The PDK used here is IHP SG13G2 with a modified .lib file: the timing, capacitance and power values were changed, while the .lef, .gds and wire RC files are unchanged. All results below are for the modified .lib, and differ from what the original PDK gives.

`src/rtl/phase_cal_ctrl.sv`:
```
// phase_cal_ctrl: runtime phase-calibration sequencer for the LO phase shifter.
// Steps the shift word through contiguous coarse sweeps. At each point it
// settles, averages CAL_AVGS ADC samples and compares |avg| against CAL_TOL.
// It stops on lock, or after MAX_SWEEPS sweeps, in which case it writes back
// the best point seen.
//
// Ports:
//   clk, rst           clock, asynchronous active-low reset
//   start, abort       one-cycle control pulses (abort wins)
//   start_shift        first shift value, captured on start
//   adc_data/valid     signed ADC sample and its qualifier
//   adc_req            one-cycle sample request
//   shift_amt/wr       shift word and its write strobe (the word is valid with the strobe)
//   busy, done         run in progress / one-cycle completion pulse
//   locked, fail       result of the last run, held until the next start
//   best_shift/err     best point seen and its unsigned error
//   point_count        points evaluated in the current/last run
module phase_cal_ctrl #(
  parameter int NUM_BITS      = 8,
  parameter int CAL_AVGS      = 1,
  parameter int SWEEP_DIST    = 5,
  parameter int SWEEP_STEP    = 5,
  parameter int CAL_TOL       = 10,
  parameter int SETTLE_CYCLES = 16,
  parameter int MAX_SWEEPS    = 8
) (
  input  logic                clk,
  input  logic                rst,
  input  logic                start,
  input  logic                abort,
  input  logic [NUM_BITS-1:0] start_shift,
  input  logic [NUM_BITS-1:0] adc_data,
  input  logic                adc_valid,
  output logic                adc_req,
  output logic [NUM_BITS-1:0] shift_amt,
  output logic                shift_wr,
  output logic                busy,
  output logic                done,
  output logic                locked,
  output logic                fail,
  output logic [NUM_BITS-1:0] best_shift,
  output logic [NUM_BITS:0]   best_err,
  output logic [15:0]         point_count
);

  localparam int AW = NUM_BITS + 8;
  localparam int EW = NUM_BITS + 1;
  localparam int LOG2_AVGS = $clog2(CAL_AVGS);
  localparam int SW = $clog2(SETTLE_CYCLES + 1);
  localparam int IW = $clog2(SWEEP_DIST + 1);
  localparam int MW = $clog2(MAX_SWEEPS + 1);

  localparam logic [SW-1:0]       SETTLE_LAST = SW'(SETTLE_CYCLES - 1);
  localparam logic [IW-1:0]       IDX_LAST    = IW'(SWEEP_DIST - 1);
  localparam logic [MW-1:0]       SWEEP_LAST  = MW'(MAX_SWEEPS - 1);
  localparam logic [8:0]          AVG_LAST    = 9'(CAL_AVGS - 1);
  localparam logic [EW-1:0]       TOL         = EW'(CAL_TOL);
  localparam logic [NUM_BITS-1:0] STEP        = NUM_BITS'(SWEEP_STEP);

  typedef enum logic [2:0] {IDLE, SET, SETTLE, REQ, WAIT, EVAL, NEXT, DONE} state_t;

  state_t state, state_nxt;

  logic [NUM_BITS-1:0]   cur, shift_reg, wr_val;
  logic [SW-1:0]         settle_cnt;
  logic [IW-1:0]         idx;
  logic [MW-1:0]         sweep;
  logic [8:0]            nsamp;
  logic signed [AW-1:0]  acc;
  logic signed [NUM_BITS-1:0] avg;
  logic signed [EW-1:0]  avg_x;
  logic [EW-1:0]         err;

  // The average of NUM_BITS-wide samples always fits in NUM_BITS, so the
  // arithmetic shift reduces to a part-select of the accumulator.
  assign avg   = acc[LOG2_AVGS +: NUM_BITS];
  assign avg_x = {avg[NUM_BITS-1], avg};
  assign err   = avg_x[EW-1] ? $unsigned(-avg_x) : $unsigned(avg_x);

  assign busy = (state != IDLE);

  // The strobe carries its value combinationally; shift_reg holds it afterwards.
  assign shift_amt = shift_wr ? wr_val : shift_reg;

  always_ff @(posedge clk or negedge rst) begin
    if (!rst) state <= IDLE;
    else      state <= state_nxt;
  end

  always_comb begin
    state_nxt = state;
    shift_wr  = 1'b0;
    adc_req   = 1'b0;
    done      = 1'b0;
    wr_val    = cur;
    if (abort) begin
      state_nxt = IDLE;
    end else begin
      case (state)
        IDLE:   if (start) state_nxt = SET;
        SET: begin
          shift_wr  = 1'b1;
          state_nxt = SETTLE;
        end
        SETTLE: if (settle_cnt == SETTLE_LAST) state_nxt = REQ;
        REQ: begin
          adc_req   = 1'b1;
          state_nxt = WAIT;
        end
        WAIT:   if (adc_valid) state_nxt = (nsamp == AVG_LAST) ? EVAL : REQ;
        EVAL:   state_nxt = (err <= TOL) ? DONE : NEXT;
        NEXT:   state_nxt = (idx == IDX_LAST && sweep == SWEEP_LAST) ? DONE : SET;
        DONE: begin
          done      = 1'b1;
          state_nxt = IDLE;
          if (fail) begin
            shift_wr = 1'b1;
            wr_val   = best_shift;
          end
        end
        default: state_nxt = IDLE;
      endcase
    end
  end

  always_ff @(posedge clk or negedge rst) begin
    if (!rst) begin
      cur         <= '0;
      shift_reg   <= '0;
      settle_cnt  <= '0;
      idx         <= '0;
      sweep       <= '0;
      nsamp       <= '0;
      acc         <= '0;
      locked      <= 1'b0;
      fail        <= 1'b0;
      best_shift  <= '0;
      best_err    <= '1;
      point_count <= '0;
    end else if (abort) begin
      // Partial best/point_count survive; an aborted run reports no result.
      if (state != IDLE) begin
        locked <= 1'b0;
        fail   <= 1'b0;
      end
    end else begin
      if (shift_wr) shift_reg <= wr_val;
      case (state)
        IDLE: if (start) begin
          cur         <= start_shift;
          idx         <= '0;
          sweep       <= '0;
          nsamp       <= '0;
          acc         <= '0;
          point_count <= '0;
          locked      <= 1'b0;
          fail        <= 1'b0;
          best_err    <= '1;
        end
        SET:    settle_cnt <= '0;
        SETTLE: settle_cnt <= settle_cnt + SW'(1);
        WAIT: if (adc_valid) begin
          acc   <= acc + {{8{adc_data[NUM_BITS-1]}}, adc_data};
          nsamp <= nsamp + 9'd1;
        end
        EVAL: begin
          point_count <= point_count + 16'd1;
          if (err < best_err) begin
            best_shift <= cur;
            best_err   <= err;
          end
          if (err <= TOL) locked <= 1'b1;
        end
        NEXT: begin
          acc   <= '0;
          nsamp <= '0;
          if (idx == IDX_LAST) begin
            idx   <= '0;
            sweep <= sweep + MW'(1);
            if (sweep == SWEEP_LAST) fail <= 1'b1;
            else                     cur  <= cur + STEP;
          end else begin
            idx <= idx + IW'(1);
            cur <= cur + STEP;
          end
        end
        default: ;
      endcase
    end
  end

endmodule

```
`config.mk`:
```
export PLATFORM = ihp-sg13g2
export DESIGN_NAME = phase_cal_ctrl
export DESIGN_NICKNAME = d
export VERILOG_FILES = /design/src/rtl/phase_cal_ctrl.sv
export SDC_FILE = /design/constraint.sdc
export NUM_CORES = 1
export LEC_CHECK = 0
export BUFFER_PORTS_ARGS = -buffer_cell sg13g2_buf_2
export CAP_MARGIN = 10
export CORE_ASPECT_RATIO = 1.5
export CORE_MARGIN = 20
export CORE_UTILIZATION = 55
export DETAILED_ROUTE_END_ITERATION = 7
export LIB_FILES = /design/modified/sg13g2_stdcell_typ_1p20V_25C.lib
export PLACE_DENSITY = 0.77
export SLEW_MARGIN = 20
export SYNTH_ARGS = -nofsm -noshare
export SYNTH_HDL_FRONTEND = slang
export SYNTH_SLANG_ARGS = --single-unit
```
`constraint.sdc`:
```
create_clock -name clk -period 1.3 [get_ports clk]
set_input_delay 0.13 -clock clk [delete_from_list [all_inputs] [get_ports clk]]
set_output_delay 0.13 -clock clk [all_outputs]
set_load 0.05 [all_outputs]
```
`ihp-sg13g2_excerpts/config.mk`:
```
# Excerpt of ihp-sg13g2/config.mk
# The design's config.mk overrides what is set with ?=.
export DONT_USE_CELLS += \
sg13g2_lgcp_1 \
sg13g2_sighold \
sg13g2_slgcp_1 \
sg13g2_dfrbp_2
export MIN_ROUTING_LAYER    ?= Metal2
export MAX_ROUTING_LAYER    ?= Metal5
```
`ihp-sg13g2_excerpts/tech.lef`:
```
# Excerpt of ihp-sg13g2/lef/sg13g2_tech.lef
LAYER Metal1
  TYPE ROUTING ;
  DIRECTION HORIZONTAL ;
  PITCH 0.42 ;
  WIDTH 0.16 ;
END Metal1
LAYER Metal2
  TYPE ROUTING ;
  DIRECTION VERTICAL ;
  PITCH 0.48 ;
  WIDTH 0.20 ;
END Metal2
LAYER Metal3
  TYPE ROUTING ;
  DIRECTION HORIZONTAL ;
  PITCH 0.42 ;
  WIDTH 0.20 ;
END Metal3
LAYER Metal4
  TYPE ROUTING ;
  DIRECTION VERTICAL ;
  PITCH 0.48 ;
  WIDTH 0.20 ;
END Metal4
LAYER Metal5
  TYPE ROUTING ;
  DIRECTION HORIZONTAL ;
  PITCH 0.42 ;
  WIDTH 0.20 ;
END Metal5
# Excerpt of ihp-sg13g2/lef/sg13g2_stdcell.lef
SITE CoreSite
  CLASS CORE ;
  SIZE 0.48 BY 3.78 ;
END CoreSite
```
`ihp-sg13g2_excerpts/setRC.tcl`:
```
# Excerpt of ihp-sg13g2/setRC.tcl
# kohm/um and pF/um, for estimates until the routed wires are extracted.
set_layer_rc -layer Metal2 -resistance 2.53519E-03 -capacitance 1.69121E-04
set_layer_rc -layer Metal3 -resistance 1.54329E-03 -capacitance 1.82832E-04
set_layer_rc -layer Metal4 -resistance 6.31424E-04 -capacitance 1.66454E-04
set_layer_rc -layer Metal5 -resistance 6.84051E-04 -capacitance 8.57431E-05
set_wire_rc -signal -resistance 2.07259E-03 -capacitance 1.73072E-04
set_wire_rc -clock -resistance 2.48603E-03 -capacitance 1.44812E-04
```
`ihp-sg13g2_excerpts/modified/cells.lib`:
```
/* modified .lib: these are not the original PDK's values */
/* An excerpt, not the whole library; the values are the modified ones that the flow read. It holds,
   for a selection of cell families, the type with the most total area after synthesis of the first
   run. Some cells of the worst setup path after layout of the first run are included. Delay tables
   are given for some arcs of that path, cut to the rows and columns near its slews and loads. Where
   several tables fit an arc's edges, the slowest sets its delay; tables that set no delay on this
   path are left out. The other tables are samples, cut to their first index points. Everything else
   is left out. */
/* /design/modified/sg13g2_stdcell_typ_1p20V_25C.lib (modified) */
library (sg13g2_stdcell_typ_1p20V_25C) {
  delay_model : table_lookup;
  capacitive_load_unit (1,pf);
  leakage_power_unit : "1pW";
  time_unit : "1ns";
  voltage_unit : "1V";
  nom_voltage : 1.2;
  power_lut_template (POWER_7x7ds1) {
    variable_1 : input_transition_time;
    variable_2 : total_output_net_capacitance;
  }
  lu_table_template (TIMING_DELAY_7x7ds1) {
    variable_1 : input_net_transition;
    variable_2 : total_output_net_capacitance;
  }
  power_lut_template (passive_POWER_7x1ds1) {
    variable_1 : input_transition_time;
  }
  cell (sg13g2_a21o_1) {
    area : 12.7008;
    pin (X) {
      direction : "output";
      function : "((A1*A2)+B1)";
      timing () {
        related_pin : "B1";
        timing_sense : positive_unate;
        timing_type : combinational;
        when : "(A1 * !A2)";
        cell_fall (TIMING_DELAY_7x7ds1) {
          index_1 ("0.0186, 0.0966, 0.174");
          index_2 ("0.001, 0.0234");
          values ( \
            "0.0513799, 0.0882092", \
            "0.0698535, 0.106895", \
            "0.0833101, 0.121217" \
          );
        }
      }
    }
    pin (A1) {
      direction : "input";
      capacitance : 0.00228277;
    }
    pin (A2) {
      direction : "input";
      capacitance : 0.00235817;
    }
    pin (B1) {
      direction : "input";
      capacitance : 0.00221057;
    }
  }
  cell (sg13g2_a21oi_1) {
    area : 9.072;
    cell_leakage_power : 50.3699;
    pin (Y) {
      direction : "output";
      function : "!((A1*A2)+B1)";
      internal_power () {
        related_pin : "B1";
        rise_power (POWER_7x7ds1) {
          index_1 ("0.0186, 0.0966, 0.174");
          index_2 ("0.001, 0.0234");
          values ( \
            "0.00280007, 0.00335874", \
            "0.00272585, 0.00304801", \
            "0.00291813, 0.00295243" \
          );
        }
      }
    }
    pin (A1) {
      direction : "input";
      capacitance : 0.00253169;
    }
    pin (A2) {
      direction : "input";
      capacitance : 0.00256157;
    }
    pin (B1) {
      direction : "input";
      capacitance : 0.00241776;
    }
  }
  cell (sg13g2_and2_1) {
    area : 9.072;
    cell_leakage_power : 83.9421;
    pin (X) {
      direction : "output";
      function : "(A*B)";
      timing () {
        related_pin : "A";
        timing_sense : positive_unate;
        timing_type : combinational;
        cell_rise (TIMING_DELAY_7x7ds1) {
          index_1 ("0.0186, 0.0966");
          index_2 ("0.001, 0.0234");
          values ( \
            "0.0450823, 0.0918558", \
            "0.0669713, 0.114407" \
          );
        }
      }
    }
    pin (A) {
      direction : "input";
      capacitance : 0.0021866;
    }
    pin (B) {
      direction : "input";
      capacitance : 0.00218106;
    }
  }
  cell (sg13g2_buf_1) {
    area : 7.2576;
    cell_leakage_power : 66.1902;
    pin (X) {
      direction : "output";
      function : "A";
      timing () {
        related_pin : "A";
        timing_sense : positive_unate;
        timing_type : combinational;
        cell_rise (TIMING_DELAY_7x7ds1) {
          index_1 ("0.0186, 0.0966, 0.174");
          index_2 ("0.001, 0.0234, 0.039");
          values ( \
            "0.0243534, 0.0565044, 0.0778566", \
            "0.0406574, 0.0731217, 0.0945087", \
            "0.0508561, 0.0836817, 0.105028" \
          );
        }
      }
    }
    pin (A) {
      direction : "input";
      capacitance : 0.0026029;
    }
  }
  cell (sg13g2_dfrbpq_1) {
    area : 48.9888;
    cell_leakage_power : 245.048;
    pin (Q) {
      direction : "output";
      function : "IQ";
      timing () {
        related_pin : "CLK";
        timing_sense : non_unate;
        timing_type : rising_edge;
        cell_fall (TIMING_DELAY_7x7ds1) {
          index_1 ("0.0186, 0.0966");
          index_2 ("0.0234, 0.039");
          values ( \
            "0.161021, 0.187673", \
            "0.190077, 0.216834" \
          );
        }
      }
    }
    pin (CLK) {
      direction : "input";
      capacitance : 0.00238192;
      internal_power () {
        rise_power (passive_POWER_7x1ds1) {
          index_1 ("0.0186, 0.0966, 0.174");
          values ( \
            "0.0113782, 0.0109803, 0.0110075" \
          );
        }
      }
    }
    pin (D) {
      direction : "input";
      capacitance : 0.00122087;
    }
    pin (RESET_B) {
      direction : "input";
      capacitance : 0.00437453;
    }
    ff (IQ,IQN) {
      clear : "RESET_B'";
      clocked_on : "CLK";
      next_state : "D";
    }
  }
  cell (sg13g2_inv_1) {
    area : 5.4432;
    cell_leakage_power : 54.8128;
    pin (Y) {
      direction : "output";
      function : "!(A)";
      timing () {
        related_pin : "A";
        timing_sense : negative_unate;
        timing_type : combinational;
        cell_rise (TIMING_DELAY_7x7ds1) {
          index_1 ("0.0186, 0.0966, 0.174");
          index_2 ("0.001, 0.0234, 0.039");
          values ( \
            "0.01748, 0.0721624, 0.108916", \
            "0.0338584, 0.108272, 0.146491", \
            "0.0420404, 0.136876, 0.179551" \
          );
        }
      }
    }
    pin (A) {
      direction : "input";
      capacitance : 0.00246601;
    }
  }
  cell (sg13g2_mux2_1) {
    area : 18.144;
    cell_leakage_power : 125.633;
    pin (X) {
      direction : "output";
      function : "(!S*A0)+(S*A1)";
      timing () {
        related_pin : "S";
        timing_sense : negative_unate;
        timing_type : combinational;
        when : "(A0 * !A1)";
        cell_fall (TIMING_DELAY_7x7ds1) {
          index_1 ("0.0186, 0.0966");
          index_2 ("0.001, 0.0234");
          values ( \
            "0.127518, 0.188309", \
            "0.158233, 0.218957" \
          );
        }
      }
    }
    pin (A0) {
      direction : "input";
      capacitance : 0.00344788;
    }
    pin (A1) {
      direction : "input";
      capacitance : 0.00357692;
    }
    pin (S) {
      direction : "input";
      capacitance : 0.00626238;
    }
  }
  cell (sg13g2_nand2_1) {
    area : 7.2576;
    cell_leakage_power : 61.7467;
    pin (Y) {
      direction : "output";
      function : "!(A*B)";
      timing () {
        related_pin : "A";
        timing_sense : negative_unate;
        timing_type : combinational;
        cell_rise (TIMING_DELAY_7x7ds1) {
          index_1 ("0.0186, 0.0966, 0.174");
          index_2 ("0.001, 0.0234");
          values ( \
            "0.0206734, 0.0790429", \
            "0.0397721, 0.117857", \
            "0.0493032, 0.14861" \
          );
        }
      }
    }
    pin (A) {
      direction : "input";
      capacitance : 0.00343426;
    }
    pin (B) {
      direction : "input";
      capacitance : 0.00354396;
    }
  }
  cell (sg13g2_nor2_1) {
    area : 7.2576;
    cell_leakage_power : 66.3388;
    pin (Y) {
      direction : "output";
      function : "!(A+B)";
    }
    pin (A) {
      direction : "input";
      capacitance : 0.00364882;
    }
    pin (B) {
      direction : "input";
      capacitance : 0.00350287;
    }
  }
  cell (sg13g2_nor3_1) {
    area : 9.072;
    pin (Y) {
      direction : "output";
      function : "!(A+B+C)";
      timing () {
        related_pin : "B";
        timing_sense : negative_unate;
        timing_type : combinational;
        cell_fall (TIMING_DELAY_7x7ds1) {
          index_1 ("0.0186, 0.0966, 0.174");
          index_2 ("0.001, 0.0234");
          values ( \
            "0.0207938, 0.0583761", \
            "0.042203, 0.0937954", \
            "0.0542534, 0.120616" \
          );
        }
      }
    }
    pin (A) {
      direction : "input";
      capacitance : 0.00361318;
    }
    pin (B) {
      direction : "input";
      capacitance : 0.00362671;
    }
    pin (C) {
      direction : "input";
      capacitance : 0.00347851;
    }
  }
  cell (sg13g2_o21ai_1) {
    area : 9.072;
    cell_leakage_power : 113.976;
    pin (Y) {
      direction : "output";
      function : "!((A1+A2)*B1)";
      timing () {
        related_pin : "A2";
        timing_sense : negative_unate;
        timing_type : combinational;
        cell_rise (TIMING_DELAY_7x7ds1) {
          index_1 ("0.0186, 0.0966");
          index_2 ("0.001, 0.0234");
          values ( \
            "0.0532203, 0.196891", \
            "0.0799866, 0.229313" \
          );
        }
      }
      internal_power () {
        related_pin : "B1";
        rise_power (POWER_7x7ds1) {
          index_1 ("0.0186, 0.0966");
          index_2 ("0.001, 0.0234, 0.039");
          values ( \
            "0.00172614, 0.00224959, 0.00224182", \
            "0.00156982, 0.00200902, 0.00204874" \
          );
        }
      }
    }
    pin (A1) {
      direction : "input";
      capacitance : 0.00384357;
    }
    pin (A2) {
      direction : "input";
      capacitance : 0.00380828;
    }
    pin (B1) {
      direction : "input";
      capacitance : 0.00365898;
    }
  }
  cell (sg13g2_or2_1) {
    area : 9.072;
    cell_leakage_power : 89.6181;
    pin (X) {
      direction : "output";
      function : "(A+B)";
      timing () {
        related_pin : "A";
        timing_sense : positive_unate;
        timing_type : combinational;
        cell_fall (TIMING_DELAY_7x7ds1) {
          index_1 ("0.0186, 0.0966, 0.174");
          index_2 ("0.001, 0.0234, 0.039");
          values ( \
            "0.0667644, 0.113311, 0.139251", \
            "0.0879034, 0.135042, 0.161005", \
            "0.102668, 0.151019, 0.177181" \
          );
        }
      }
    }
    pin (A) {
      direction : "input";
      capacitance : 0.00306125;
    }
    pin (B) {
      direction : "input";
      capacitance : 0.00284843;
    }
  }
  cell (sg13g2_xnor2_1) {
    area : 14.5152;
    cell_leakage_power : 155.814;
    pin (Y) {
      direction : "output";
      function : "!(A^B)";
    }
    pin (A) {
      direction : "input";
      capacitance : 0.00494718;
    }
    pin (B) {
      direction : "input";
      capacitance : 0.00447771;
    }
  }
  cell (sg13g2_xor2_1) {
    area : 14.5152;
    pin (X) {
      direction : "output";
      function : "(A^B)";
      timing () {
        related_pin : "B";
        timing_sense : positive_unate;
        timing_type : combinational;
        when : "!A";
        cell_rise (TIMING_DELAY_7x7ds1) {
          index_1 ("0.0966, 0.174, 0.3294");
          index_2 ("0.001, 0.0234");
          values ( \
            "0.0615821, 0.137365", \
            "0.0739314, 0.149758", \
            "0.0921643, 0.168177" \
          );
        }
      }
    }
    pin (A) {
      direction : "input";
      capacitance : 0.00505584;
    }
    pin (B) {
      direction : "input";
      capacitance : 0.00451934;
    }
  }
}
```
Results with the modified .lib:
# [Yosys cells after proc, flatten, opt, wreduce, memory -nomap -nowiden]
# Index checks and enable logic that the tools add are counted.
[op_classes] n_addsub=8 order_cmp=2 eq_ne=22 n_mux=50 bitwise=1 n_reduce_logical=21
[op_table] op="8-bit two-way mux" count=7
[op_table] op="16-bit one-hot mux with 3 select lines" count=1
[op_table] op="9-bit two-way mux" count=5
[op_table] op="16-bit two-way mux" count=2
[op_table] op="16-bit one-hot mux with 2 select lines" count=1
[op_table] op="9-bit one-hot mux with 3 select lines" count=1
[op_table] op="3-bit two-way mux" count=8
[op_table] op="3-bit one-hot mux with 8 select lines" count=1
[op_table] op="3-bit inequality test, second input constant" count=7
[op_table] op="4-bit AND reduction" count=5
[op_table] op="9-bit one-hot mux with 2 select lines" count=1
[op_table] op="16-bit by 1-bit adder with 16-bit output, second input constant" count=1
[op_table] op="16-bit adder" count=1
[op_table] op="8-bit one-hot mux with 2 select lines" count=1
[op_table] op="3-bit equality test, second input constant" count=5
[op_table] op="1-bit two-way mux" count=14
[op_table] op="3-bit AND reduction" count=4
[op_table] op="3-bit nonzero test" count=4
[op_table] op="5-bit one-hot mux with 2 select lines" count=1
[op_table] op="9-bit by 1-bit adder with 9-bit output, second input constant" count=1
[op_table] op="9-bit by 4-bit <= comparator with 1-bit output, second input constant" count=1
[op_table] op="9-bit logical NOT" count=1
[op_table] op="9-bit less-than comparator" count=1
[op_table] op="8-bit negator with 9-bit output" count=1
[op_table] op="other kinds (20)" count=29
[word_totals] ff_bits=91 input_bits=21 output_inout_bits=47 wordCells=117

# [Depth between registers and ports, before layout]
# Gate-level depths: netlist of the first run.
[logic_depth] ltp_word=6 mapped_depth=12 ltp_nobuf=8

# [Least setup slack after synthesis of the first run]
# No wires, ideal clock.
[synth_timing] path_kind="reg2out" start="register state[1]" end="output port shift_amt[0]" t_arrival_ns=1.036 required_time_ns=1.170 setup_slack_ns=0.134 stages_incl_launch_ff=7 path_buffers=2 path_cell_list="dfrbpq_1 -> buf_1 -> nand2_1 -> nor2_1 -> nand2_1 -> buf_1 -> mux2_1"
[synth_between] elab_chain_len=4 elab_cells_between_ends=7 classes_between="eq/ne (2); mux (5)"
[synth_rtl] element="start, declared" line_no="62" rtl="state_t state, state_nxt;"
[synth_rtl] element="start signal, assigned" line_no="87" rtl="else state <= state_nxt;"
[synth_rtl] element="3-bit equality test / 3-bit by 1-bit equality test with 1-bit output (equally long branches)" line_no="99" rtl="case (state)"
[synth_rtl] element="1-bit one-hot mux with 2 select lines / 8-bit two-way mux (equally long branches)" line_no="99"
[synth_rtl] element="1-bit two-way mux / 8-bit two-way mux (equally long branches)" line_no="96" rtl="if (abort) begin"
[synth_rtl] element="8-bit two-way mux *" line_no="83" rtl="assign shift_amt = shift_wr ? wr_val : shift_reg;"
[synth_rtl] element="end, declared" line_no="35" rtl="output logic [NUM_BITS-1:0] shift_amt,"
# Mark *: on every way between the ends. The rest lies on a longest branch, timed or not.

# [Final worst setup path of the first run]
[layout_timing] start="register acc[2]" end="register acc[6]"
[layout_between] elab_chain_len=3
[layout_rtl] element="start, declared" line_no="69" rtl="logic signed [AW-1:0] acc;"
[layout_rtl] element="start signal, assigned" line_no="163" rtl="acc <= acc + {{8{adc_data[NUM_BITS-1]}}, adc_data};"
[layout_rtl] element="16-bit adder" line_no="163"
[layout_rtl] element="16-bit two-way mux" line_no="162" rtl="WAIT: if (adc_valid) begin"
[layout_rtl] element="16-bit one-hot mux with 3 select lines" line_no="148" rtl="case (state)"
# Every way passes these cells. The select of a mux whose other input is x is not followed.
# A chain may end at the register's enable or synchronous reset.

# [Cells and area after synthesis of the first run, for the excerpt's cell types]
[synth_cells_by_type] cell="dfrbpq_1" count=83 area_um2=4066.1
[synth_cells_by_type] cell="o21ai_1" count=89 area_um2=807.4
[synth_cells_by_type] cell="a21oi_1" count=55 area_um2=499.0
[synth_cells_by_type] cell="mux2_1" count=24 area_um2=435.5
[synth_cells_by_type] cell="nor2_1" count=58 area_um2=420.9
[synth_cells_by_type] cell="nand2_1" count=44 area_um2=319.3
[synth_cells_by_type] cell="buf_1" count=38 area_um2=275.8
[synth_cells_by_type] cell="a21o_1" count=19 area_um2=241.3
[synth_cells_by_type] cell="nor3_1" count=21 area_um2=190.5
[synth_cells_by_type] cell="inv_1" count=31 area_um2=168.7
[synth_cells_by_type] cell="xnor2_1" count=11 area_um2=159.7
[synth_cells_by_type] cell="xor2_1" count=9 area_um2=130.6
[synth_cells_by_type] cell="or2_1" count=14 area_um2=127.0
[synth_cells_by_type] cell="and2_1" count=12 area_um2=108.9
[synth_cells_by_type] cell="types not in the excerpt (20)" count=120 area_um2=1353.0
[synth_cells_by_type] cell="all cells" count=628 area_um2=9303.7

# [Cell delays on the worst setup path of the routed design of the first run]
# Loads are pin plus wire capacitance. Wire resistance can move a delay away from a plain table lookup.
[layout_launch] path_kind="reg2reg" launch_clk_at_ns=0.1404
[layout_path_arcs] cell="dfrbpq_1" pins="CLK -> Q" edge_in_out="rise -> fall" input_wire_delay_ns=0.0000 input_slew_ns=0.0118 load_pF=0.0265 cell_delay_ns=0.1636
[layout_path_arcs] cell="or2_1" pins="A -> X" edge_in_out="fall -> fall" input_wire_delay_ns=0.0003 input_slew_ns=0.0669 load_pF=0.0089 cell_delay_ns=0.0963
[layout_path_arcs] cell="o21ai_1" pins="A2 -> Y" edge_in_out="fall -> rise" input_wire_delay_ns=0.0001 input_slew_ns=0.0316 load_pF=0.0141 cell_delay_ns=0.1423
[layout_path_arcs] cell="nor3_1" pins="B -> Y" edge_in_out="rise -> fall" input_wire_delay_ns=0.0002 input_slew_ns=0.1532 load_pF=0.0041 cell_delay_ns=0.0597
[layout_path_arcs] cell="or4_1" pins="A -> X" edge_in_out="fall -> fall" input_wire_delay_ns=0.0000 input_slew_ns=0.0387 load_pF=0.0117 cell_delay_ns=0.1687
[layout_path_arcs] cell="o21ai_1" pins="A2 -> Y" edge_in_out="fall -> rise" input_wire_delay_ns=0.0003 input_slew_ns=0.0495 load_pF=0.0133 cell_delay_ns=0.1440
[layout_path_arcs] cell="xor2_1" pins="B -> X" edge_in_out="rise -> rise" input_wire_delay_ns=0.0001 input_slew_ns=0.1475 load_pF=0.0084 cell_delay_ns=0.0945
[layout_path_arcs] cell="mux2_1" pins="S -> X" edge_in_out="rise -> fall" input_wire_delay_ns=0.0001 input_slew_ns=0.0553 load_pF=0.0026 cell_delay_ns=0.1464
[layout_path_arcs] cell="a21o_1" pins="B1 -> X" edge_in_out="fall -> fall" input_wire_delay_ns=0.0000 input_slew_ns=0.0312 load_pF=0.0031 cell_delay_ns=0.0578
[layout_path_end] t_arrival_ns=1.2146 required_time_ns=1.3479 setup_slack_ns=0.1333

Results with the modified .lib:
==> flow_metrics.env, run 1 <==
export IMPL_outcome="finished, violations left"
export IMPL_violations="max-fanout violations"
export IMPL_firstDrtPassIters=4
export IMPL_finalClockSkew_ns=0.009554
export IMPL_yosysTopAreaCell="dfrbpq_1"
export IMPL_synth_warnings=1
export IMPL_synthCells=628
export IMPL_grt_ovfl_total=0
export IMPL_drtIter0Drc=395
export IMPL_dp_slack_ns=0.1306
export IMPL_rows=41
export IMPL_r2r_slack_ns=0.13
export IMPL_grt_max_degree=17
export IMPL_largest_register="point_count"
export IMPL_start_util_pct=56.85
export IMPL_synth_area_mm2=0.009304
export IMPL_vias=4982
export IMPL_avgSynthCellArea_um2=14.82
export IMPL_max_slew_margin_pct=90.01
export IMPL_gp_congestion=0.5297
export IMPL_ant_nets=0
export IMPL_ios=68
export IMPL_io_buffers=67
export IMPL_period_minus_slack_ns=1.167
export IMPL_finalNonFillerCells=743
export IMPL_setup_violations_final=0
export IMPL_n_fill_cell=818
export IMPL_arrival_ns=1.21
export IMPL_final_common_cell="o21ai_1"
export IMPL_die_area_mm2=0.02914
export IMPL_route_detailed_drc=0
export IMPL_syn2layout_area_growth_pct=16.24
export IMPL_cts_buffers=17
export IMPL_taps=0
export IMPL_antenna_found_initial=0
export IMPL_clockBufferDepth=2
export IMPL_antennaDiodeCount=0
export IMPL_drive_gt1_share_pct=12.65
export IMPL_drv_slew=0
export IMPL_max_cap_violations=0
export IMPL_largest_register_ffs=16
export IMPL_ys_top_cells_by_area="dfrbpq_1 44%, o21ai_1 8.7%, a21oi_1 5.4%"
export IMPL_finalWorstSetupSlack_ns=0.1333
export IMPL_critPathLaunchType="register"
export IMPL_grt_total_usage_pct=9.025
export IMPL_vias_per_cell=6.705
export IMPL_grt_pass1_vias=4699
export IMPL_end_kind="register"
export IMPL_crit_required_ns=1.35
export IMPL_irDropWorstVdd_mv=16.81
export IMPL_crit_type="register to register"
export IMPL_tightest_slew_ns=0.2506
export IMPL_rsz0062_at_grt="no"
export IMPL_layout_common_cells="89 x o21ai_1, 83 x dfrbpq_1, 67 x buf_2"
export IMPL_routedWlPerCell_um=25.44
export IMPL_crit_fanout=5
export IMPL_die_height_um=199.3
export IMPL_dp_hpwl_um=14830
export IMPL_largest_registers="point_count (16), best_err (9), nsamp (9)"
export IMPL_post_dp_cell_area_mm2=0.009985
export IMPL_final_area_mm2=0.01082
export IMPL_synth_nets=649
export IMPL_fmax_ghz=0.8571
export IMPL_synth_seq_cells=83
export IMPL_drt_wl_total_um=18900
export IMPL_cts_tree="done"
export IMPL_grt_pass1_wl_um=30190
export IMPL_die_w_um=146.2
export IMPL_reg2reg_depth=8
export IMPL_fin_setup_tns_ns=0
export IMPL_hold_depth=3
export IMPL_clkSinkCount=83
export IMPL_drv_fanout=1
export IMPL_hold_viol=0
export IMPL_hold_path_class="input port to register"
export IMPL_synth_top_area_share_pct=43.70
export IMPL_h_tree_depth=4
export IMPL_seq_area_frac_synth_pct=43.70
export IMPL_final_util_pct=66.09
export IMPL_yosys_cell_types_count=34
export IMPL_cts_root_buf="buf_8"
export IMPL_fin_crit_sh_pct=89.74
export IMPL_core_area_mm2=0.01637
export IMPL_clk_latency_ns=0.14
export IMPL_power_leakage_uw=0.2940
export IMPL_powerDensity_mw_per_mm2=820.7
export IMPL_dp_cells=713
export IMPL_nets=753
export IMPL_clk_pin_slew_ns=0.01
per-stage QoR:
step / power [uW] / hold slack, ns
5_1_grt: 9158 / 0.09764
3_5_place_dp: 6119 / 0.2181
2_1_floorplan: 5586 / 0.1961
4_1_cts: 8906 / 0.1006
6_report: 8877 / 0.1112
3_3_place_gp: 6065 / 0.2180
power breakdown:
group	internal [uW]	total (uW)	switching (uW)
Clock	1920	2760	841
Sequential	4160	4400	238
Combinational	645	1720	1080
path summary, 6_finish.rpt:
path / startpoint / end
worst max-delay path: acc[2] / acc[6]
worst min-delay path: start_shift[0] / cur[0]
worst max register to register: acc[2] / acc[6]
worst min register to register: sweep[3] / sweep[3]
max in group asynchronous: rst / cur[0]
min in group asynchronous: rst / settle_cnt[0]
worst max-delay path, cell delays in order (launching register included):
cell      delay (ns)
dfrbpq_1        0.16
or2_1           0.10
o21ai_1         0.14
nor3_1          0.06
or4_1           0.17
o21ai_1         0.14
xor2_1          0.09
mux2_1          0.15
a21o_1          0.06
cells in the mapped netlist, drive strengths merged:
cell type  instances
nor2b              8
nand2             46
nor3              22
xor2               9
a22oi             14
or2               14
xnor2             11
o21ai             89
mux2              25
a21oi             55
nand3b             8
a21o              19
nor2              59
dfrbpq            83
a221oi             9
or4                5
buf               45
and2              12
or3                4
nand3             28
and3               6
nor4               6
inv               32
nand2b            14
nand4              5
cell families (layout without fill, tap and decap cells):
family	after synthesis	in the layout	synth area share, %
flip-flops	83	83	43.70
XOR/XNOR	20	20	3.120
multiplexers	25	25	4.895
AO/OA/AOI/OAI	186	186	19.67
AND/OR/NAND/NOR	237	237	22.58
buffers and inverters	77	192	6.026
per-layer routing:
layer   vias to the layer above  wire [um]  part of all wire [%]  GRT usage [%]
Metal5                        -         13                 0.069              0
Metal3                      197       7268                    38          11.70
Metal4                        3       1221                   6.5         0.4320
Metal2                     2308      10400                    55          25.92
Metal1                     2474          -                     -              -
area by class of cell:
type	instances	area (um2)	share of cell area, %
Multi-Input combinational cell	468	4688	43.35
Sequential cell	83	4066	37.59
Timing Repair Buffer	130	1065	9.847
Clock buffer	17	749.3	6.928
Inverter	32	176.0	1.627
Clock inverter	13	70.76	0.6543
repair_timing:
item | in CTS | in global routing
hold buffers | 0 | 0
setup buffers | 0 | 0
resized for setup | 0 | 3
endpoints found under the hold margin | 0 | 0
endpoints found under the setup margin | 0 | 8
No activity file was read; power rests on OpenSTA's default activity.
==> run 2, diff against run 1 <==
--- a/config.mk
+++ b/config.mk
@@ -12,7 +12,7 @@
 export CORE_UTILIZATION = 55
 export DETAILED_ROUTE_END_ITERATION = 7
 export LIB_FILES = /design/modified/sg13g2_stdcell_typ_1p20V_25C.lib
-export PLACE_DENSITY = 0.77
+export PLACE_DENSITY = 0.74
 export SLEW_MARGIN = 20
 export SYNTH_ARGS = -nofsm -noshare
 export SYNTH_HDL_FRONTEND = slang
Results with the modified .lib:
==> flow_metrics.env, run 2 (same netlist as run 1, synthesis figures left out) <==
export IMPL_powerDensity_mw_per_mm2=822.7
export IMPL_crit_fanout=7
export IMPL_max_cap_violations=0
export IMPL_die_height_um=199.3
export IMPL_gp_congestion=0.5217
export IMPL_finalWorstSetupSlack_ns=0.09987
export IMPL_wirelength_metal2_um=10690
export IMPL_firstDrtPassIters=4
export IMPL_taps=0
export IMPL_vias_per_cell=6.540
export IMPL_rows=41
export IMPL_wl_metal3_um=7281
export IMPL_clkSinkCount=83
export IMPL_period_minus_slack_ns=1.200
export IMPL_die_w_um=146.2
export IMPL_post_dp_cell_area_mm2=0.009986
export IMPL_drt_wl_total_um=19140
export IMPL_dp_hpwl_um=14630
export IMPL_dp_slack_ns=0.1222
export IMPL_power_frac_comb_pct=19.4
export IMPL_largest_register_ffs=16
export IMPL_p_int_uw=6722
export IMPL_drv_fanout=1
export IMPL_hold_path_class="input port to register"
export IMPL_cts_tree="done"
export IMPL_largest_register="point_count"
export IMPL_cts_setup_buffers=0
export IMPL_p_clk_share_pct=31.2
export IMPL_ctsResizeCount=0
export IMPL_crit_required_ns=1.34
export IMPL_fmax_ghz=0.8332
export IMPL_drtIter0Drc=395
export IMPL_syn2layout_area_growth_pct=16.34
export IMPL_drive_gt1_share_pct=12.79
export IMPL_final_common_cell="o21ai_1"
export IMPL_final_area_mm2=0.01082
export IMPL_largest_registers="point_count (16), best_err (9), nsamp (9)"
export IMPL_antennaDiodeCount=0
export IMPL_ant_nets=0
export IMPL_h_tree_depth=4
export IMPL_crit_type="register to register"
export IMPL_cts_root_buf="buf_8"
export IMPL_rsz0062_at_grt="no"
export IMPL_finalClockSkew_ns=0.008715
export IMPL_fin_crit_sh_pct=92.32
export IMPL_antenna_found_initial=0
export IMPL_cts_hold_fix_buffers=0
export IMPL_p_sw_share_pct=24.51
export IMPL_wl_metal4_um=1171
export IMPL_cts_buffers=17
export IMPL_layout_common_cells="89 x o21ai_1, 83 x dfrbpq_1, 68 x buf_2"
export IMPL_clk_latency_ns=0.14
export IMPL_max_slew_margin_pct=91.34
export IMPL_grt_ovfl_total=0
export IMPL_drv_slew=0
export IMPL_hold_viol=0
export IMPL_switchingPower_uw=2183
export IMPL_grt_total_usage_pct=9.008
export IMPL_routedWlPerCell_um=25.76
export IMPL_power_uw=8906
export IMPL_tightest_slew_ns=0.2172
export IMPL_irDropWorstVdd_mv=9.333
export IMPL_clockBufferDepth=2
export IMPL_start_util_pct=56.85
export IMPL_seqPwrFrac_pct=49.3
export IMPL_outcome="finished, violations left"
export IMPL_die_area_mm2=0.02914
export IMPL_fin_setup_tns_ns=0
export IMPL_clk_pin_slew_ns=0.01
export IMPL_io_buffers=67
export IMPL_core_area_mm2=0.01637
export IMPL_vias=4859
export IMPL_grt_pass1_vias=4705
export IMPL_end_kind="register"
export IMPL_setup_violations_final=0
export IMPL_ios=68
export IMPL_route_detailed_drc=0
export IMPL_arrival_ns=1.24
export IMPL_grt_pass1_wl_um=30170
export IMPL_top_layer="Metal4"
export IMPL_critPathLaunchType="register"
export IMPL_final_util_pct=66.14
export IMPL_nets=753
export IMPL_grt_max_degree=17
export IMPL_violations="max-fanout violations"
export IMPL_power_leakage_uw=0.2875
## run 2: cell types whose count changed in the layout (fill, tap and decap cells not counted)
cell     previous run  this run
nor4_2              1         2
nand2_2             4         3
nand2_1            42        43
buf_2              67        68
buf_1              63        62
nor4_1              5         4
## run 2: final cells by class
class,instances,area (um2)
Fill cell,845,5541
Inverter,32,176.0
Timing Repair Buffer,130,1067
Sequential cell,83,4066
Clock inverter,13,70.76
Multi-Input combinational cell,468,4696
Clock buffer,17,749.3
## run 2: critical path: stages (launching register included)
cell and delay [ns]:
dfrbpq_1 0.16, nor4_2 0.15, buf_1 0.08, nand3b_1 0.10, a221oi_1 0.11, or4_1 0.10
nor2_1 0.03, a22oi_1 0.07, buf_1 0.11, buf_1 0.07, nand2_1 0.06, o21ai_1 0.04
## run 2: power groups by stage
stage,Clock [uW],Combinational (uW),Sequential [uW]
global placement,0,1670,4390
detailed placement,0,1720,4400
finish,2780,1730,4390
global route,2890,1860,4430
floorplan,0,1100,4490
CTS,2810,1740,4390
## run 2: metrics by stage
stage          hold slack [ns]  std cells
5_1_grt                0.09833        743
6_report               0.09530        743
4_1_cts                0.08504        743
3_3_place_gp            0.2107        713
3_5_place_dp            0.2219        713
2_1_floorplan           0.1961        628
## run 2: path summary, 6_finish.rpt
| path | startpoint | end | slack [ns] | cells after the start |
|---|---|---|---|---|
| worst max-delay path | acc[1] | best_shift[1] | 0.1 | 11 |
| worst min-delay path | abort | state[0] | 0.1 | 2 |
| worst max register to register | acc[1] | best_shift[1] | 0.1 | 11 |
| worst min register to register | point_count[15] | point_count[15] | 0.22 | 2 |
| max in group asynchronous | rst | best_shift[2] | 0.86 | 4 |
| min in group asynchronous | rst | point_count[15] | 0.14 | 1 |
## run 2: per-layer routing
metal | vias to the layer above | track usage (%)
Metal5 | - | 0
Metal4 | 0 | 0.6080
Metal3 | 170 | 11.63
Metal2 | 2213 | 25.76
Metal1 | 2476 | -
==> run 3, diff against run 2 <==
--- a/config.mk
+++ b/config.mk
@@ -7,12 +7,12 @@
 export LEC_CHECK = 0
 export BUFFER_PORTS_ARGS = -buffer_cell sg13g2_buf_2
 export CAP_MARGIN = 10
-export CORE_ASPECT_RATIO = 1.5
-export CORE_MARGIN = 20
+export CORE_ASPECT_RATIO = 0.8
 export CORE_UTILIZATION = 55
 export DETAILED_ROUTE_END_ITERATION = 7
 export LIB_FILES = /design/modified/sg13g2_stdcell_typ_1p20V_25C.lib
 export PLACE_DENSITY = 0.74
+export REMOVE_ABC_BUFFERS = 1
 export SLEW_MARGIN = 20
 export SYNTH_ARGS = -nofsm -noshare
 export SYNTH_HDL_FRONTEND = slang
Results with the modified .lib:
==> flow_metrics.env, run 3 (same netlist as run 1, synthesis figures left out) <==
export IMPL_outcome="finished, violations left"
export IMPL_violations="max-fanout violations"
export IMPL_h_tree_depth=4
export IMPL_grt_total_usage_pct=9.160
export IMPL_reg2reg_depth=10
export IMPL_ant_nets=0
export IMPL_power_leakage_uw=0.2953
export IMPL_die_w_um=180.4
export IMPL_cp_num_cells=7
export IMPL_cts_root_buf="buf_8"
export IMPL_fin_setup_tns_ns=0
export IMPL_clk_pin_slew_ns=0.01
export IMPL_cts_hold_fix_buffers=0
export IMPL_nets=754
export IMPL_gp_congestion=0.5049
export IMPL_core_area_mm2=0.01644
export IMPL_clk_latency_ns=0.14
export IMPL_layout_common_cells="89 x o21ai_1, 82 x dfrbpq_1, 71 x buf_2"
export IMPL_cts_buffers=17
export IMPL_largest_register="point_count"
export IMPL_drive_gt1_share_pct=13.44
export IMPL_die_height_um=151.3
export IMPL_io_buffers=67
export IMPL_rr_startpoint="acc[7]"
export IMPL_final_common_cell="o21ai_1"
export IMPL_crit_slowest_cell="dfrbpq_1"
export IMPL_tightest_slew_ns=0.2334
export IMPL_route_detailed_drc=0
export IMPL_largest_registers="point_count (16), best_err (9), nsamp (9)"
export IMPL_ios=68
export IMPL_final_util_pct=65.96
export IMPL_wl_metal3_um=8354
export IMPL_top_layer="Metal5"
export IMPL_grt_pass1_vias=4859
export IMPL_rsz0062_at_grt="no"
export IMPL_grt_ovfl_total=0
export IMPL_die_area_mm2=0.02730
export IMPL_dp_hpwl_um=14090
export IMPL_largest_register_ffs=16
export IMPL_clkSinkCount=83
export IMPL_arrival_ns=1.07
export IMPL_drtIter0Drc=362
export IMPL_crit_required_ns=1.17
export IMPL_firstDrtPassIters=4
export IMPL_max_slew_margin_pct=90.69
export IMPL_critPathLaunchType="register"
export IMPL_r2r_slack_ns=0.13
export IMPL_start_util_pct=56.60
export IMPL_cts_tree="done"
export IMPL_end_kind="primary output"
export IMPL_crit_type="register to primary output"
export IMPL_routedWlPerCell_um=24.96
export IMPL_wl_metal4_um=645
export IMPL_hold_depth=2
export IMPL_hold_viol=0
export IMPL_grt_pass1_wl_um=30330
export IMPL_vias=4815
export IMPL_drv_slew=0
export IMPL_period_minus_slack_ns=1.199
export IMPL_fin_crit_sh_pct=92.25
export IMPL_r2r_end="best_shift[0]"
export IMPL_cp_top_family="multiplexers"
export IMPL_wirelength_metal2_um=9543
export IMPL_taps=0
export IMPL_crit_chain="buf_1 -> nor2_1 -> nand2b_2 -> buf_1 -> mux2_1 -> mux2_1 -> buf_2"
export IMPL_drv_fanout=1
export IMPL_hold_path_startpoint="abort"
export IMPL_crit_buf_inv=3
export IMPL_hold_slack_ns=0.08180
export IMPL_fmax_ghz=0.8338
export IMPL_irDropWorstVdd_mv=14.79
export IMPL_rows=30
export IMPL_setup_violations_final=0
export IMPL_min_to="state[1]"
export IMPL_crit_fanout=8
export IMPL_clockBufferDepth=2
export IMPL_grt_max_degree=17
export IMPL_hold_path_class="input port to register"
export IMPL_drt_wl_total_um=18570
export IMPL_powerDensity_mw_per_mm2=819.4
export IMPL_n_fill_cell=818
export IMPL_vias_per_cell=6.472
export IMPL_cpPeakStageDelay_ns=0.21
export IMPL_antenna_found_initial=0
export IMPL_antennaDiodeCount=0
export IMPL_syn2layout_area_growth_pct=16.54
export IMPL_max_cap_violations=0
export IMPL_finalClockSkew_ns=0.01148
export IMPL_power_uw=8885
==> run 3: timing repair <==
item	4_1_cts	5_1_grt
gates resized for setup	0	5
setup endpoints to repair	0	18
setup buffers	0	2
==> run 3: area by class of cell <==
class | count | area [um2] | area share (%)
clock inverter | 13 | 70.76 | 0.6526
timing repair buffer | 131 | 1080 | 9.956
clock buffer | 17 | 749.3 | 6.911
multi-input combinational | 468 | 4697 | 43.32
inverter | 32 | 177.8 | 1.640
sequential | 83 | 4068 | 37.52
==> run 3: how the worst max path moves through the flow <==
stage | start | to
6_report | state[1] | shift_amt[3]
3_5_place_dp | acc[0] | best_shift[0]
3_3_place_gp | acc[0] | best_shift[0]
2_1_floorplan | state[1] | shift_wr
5_1_grt | state[1] | shift_amt[0]
4_1_cts | acc[0] | best_shift[0]
==> run 3: power breakdown <==
part	switching (uW)	total [uW]	internal (uW)
sequential	234	4390	4160
combinational	1050	1700	651
clock	871	2790	1920
==> run 3: through the flow <==
step,instance area (um2),setup slack (ns),std cells
5_1_grt,10840,0.006515,744
2_1_floorplan,8920,-0.3096,583
3_3_place_gp,9983,0.1488,712
4_1_cts,10800,0.03867,742
6_report,10840,0.1007,744
3_5_place_dp,9983,0.09224,712
==> run 3: routing by layer <==
layer,GRT usage [%],vias to the layer above
Metal5,0,-
Metal4,0,6
Metal3,14.58,122
Metal2,23.02,2224
Metal1,-,2463
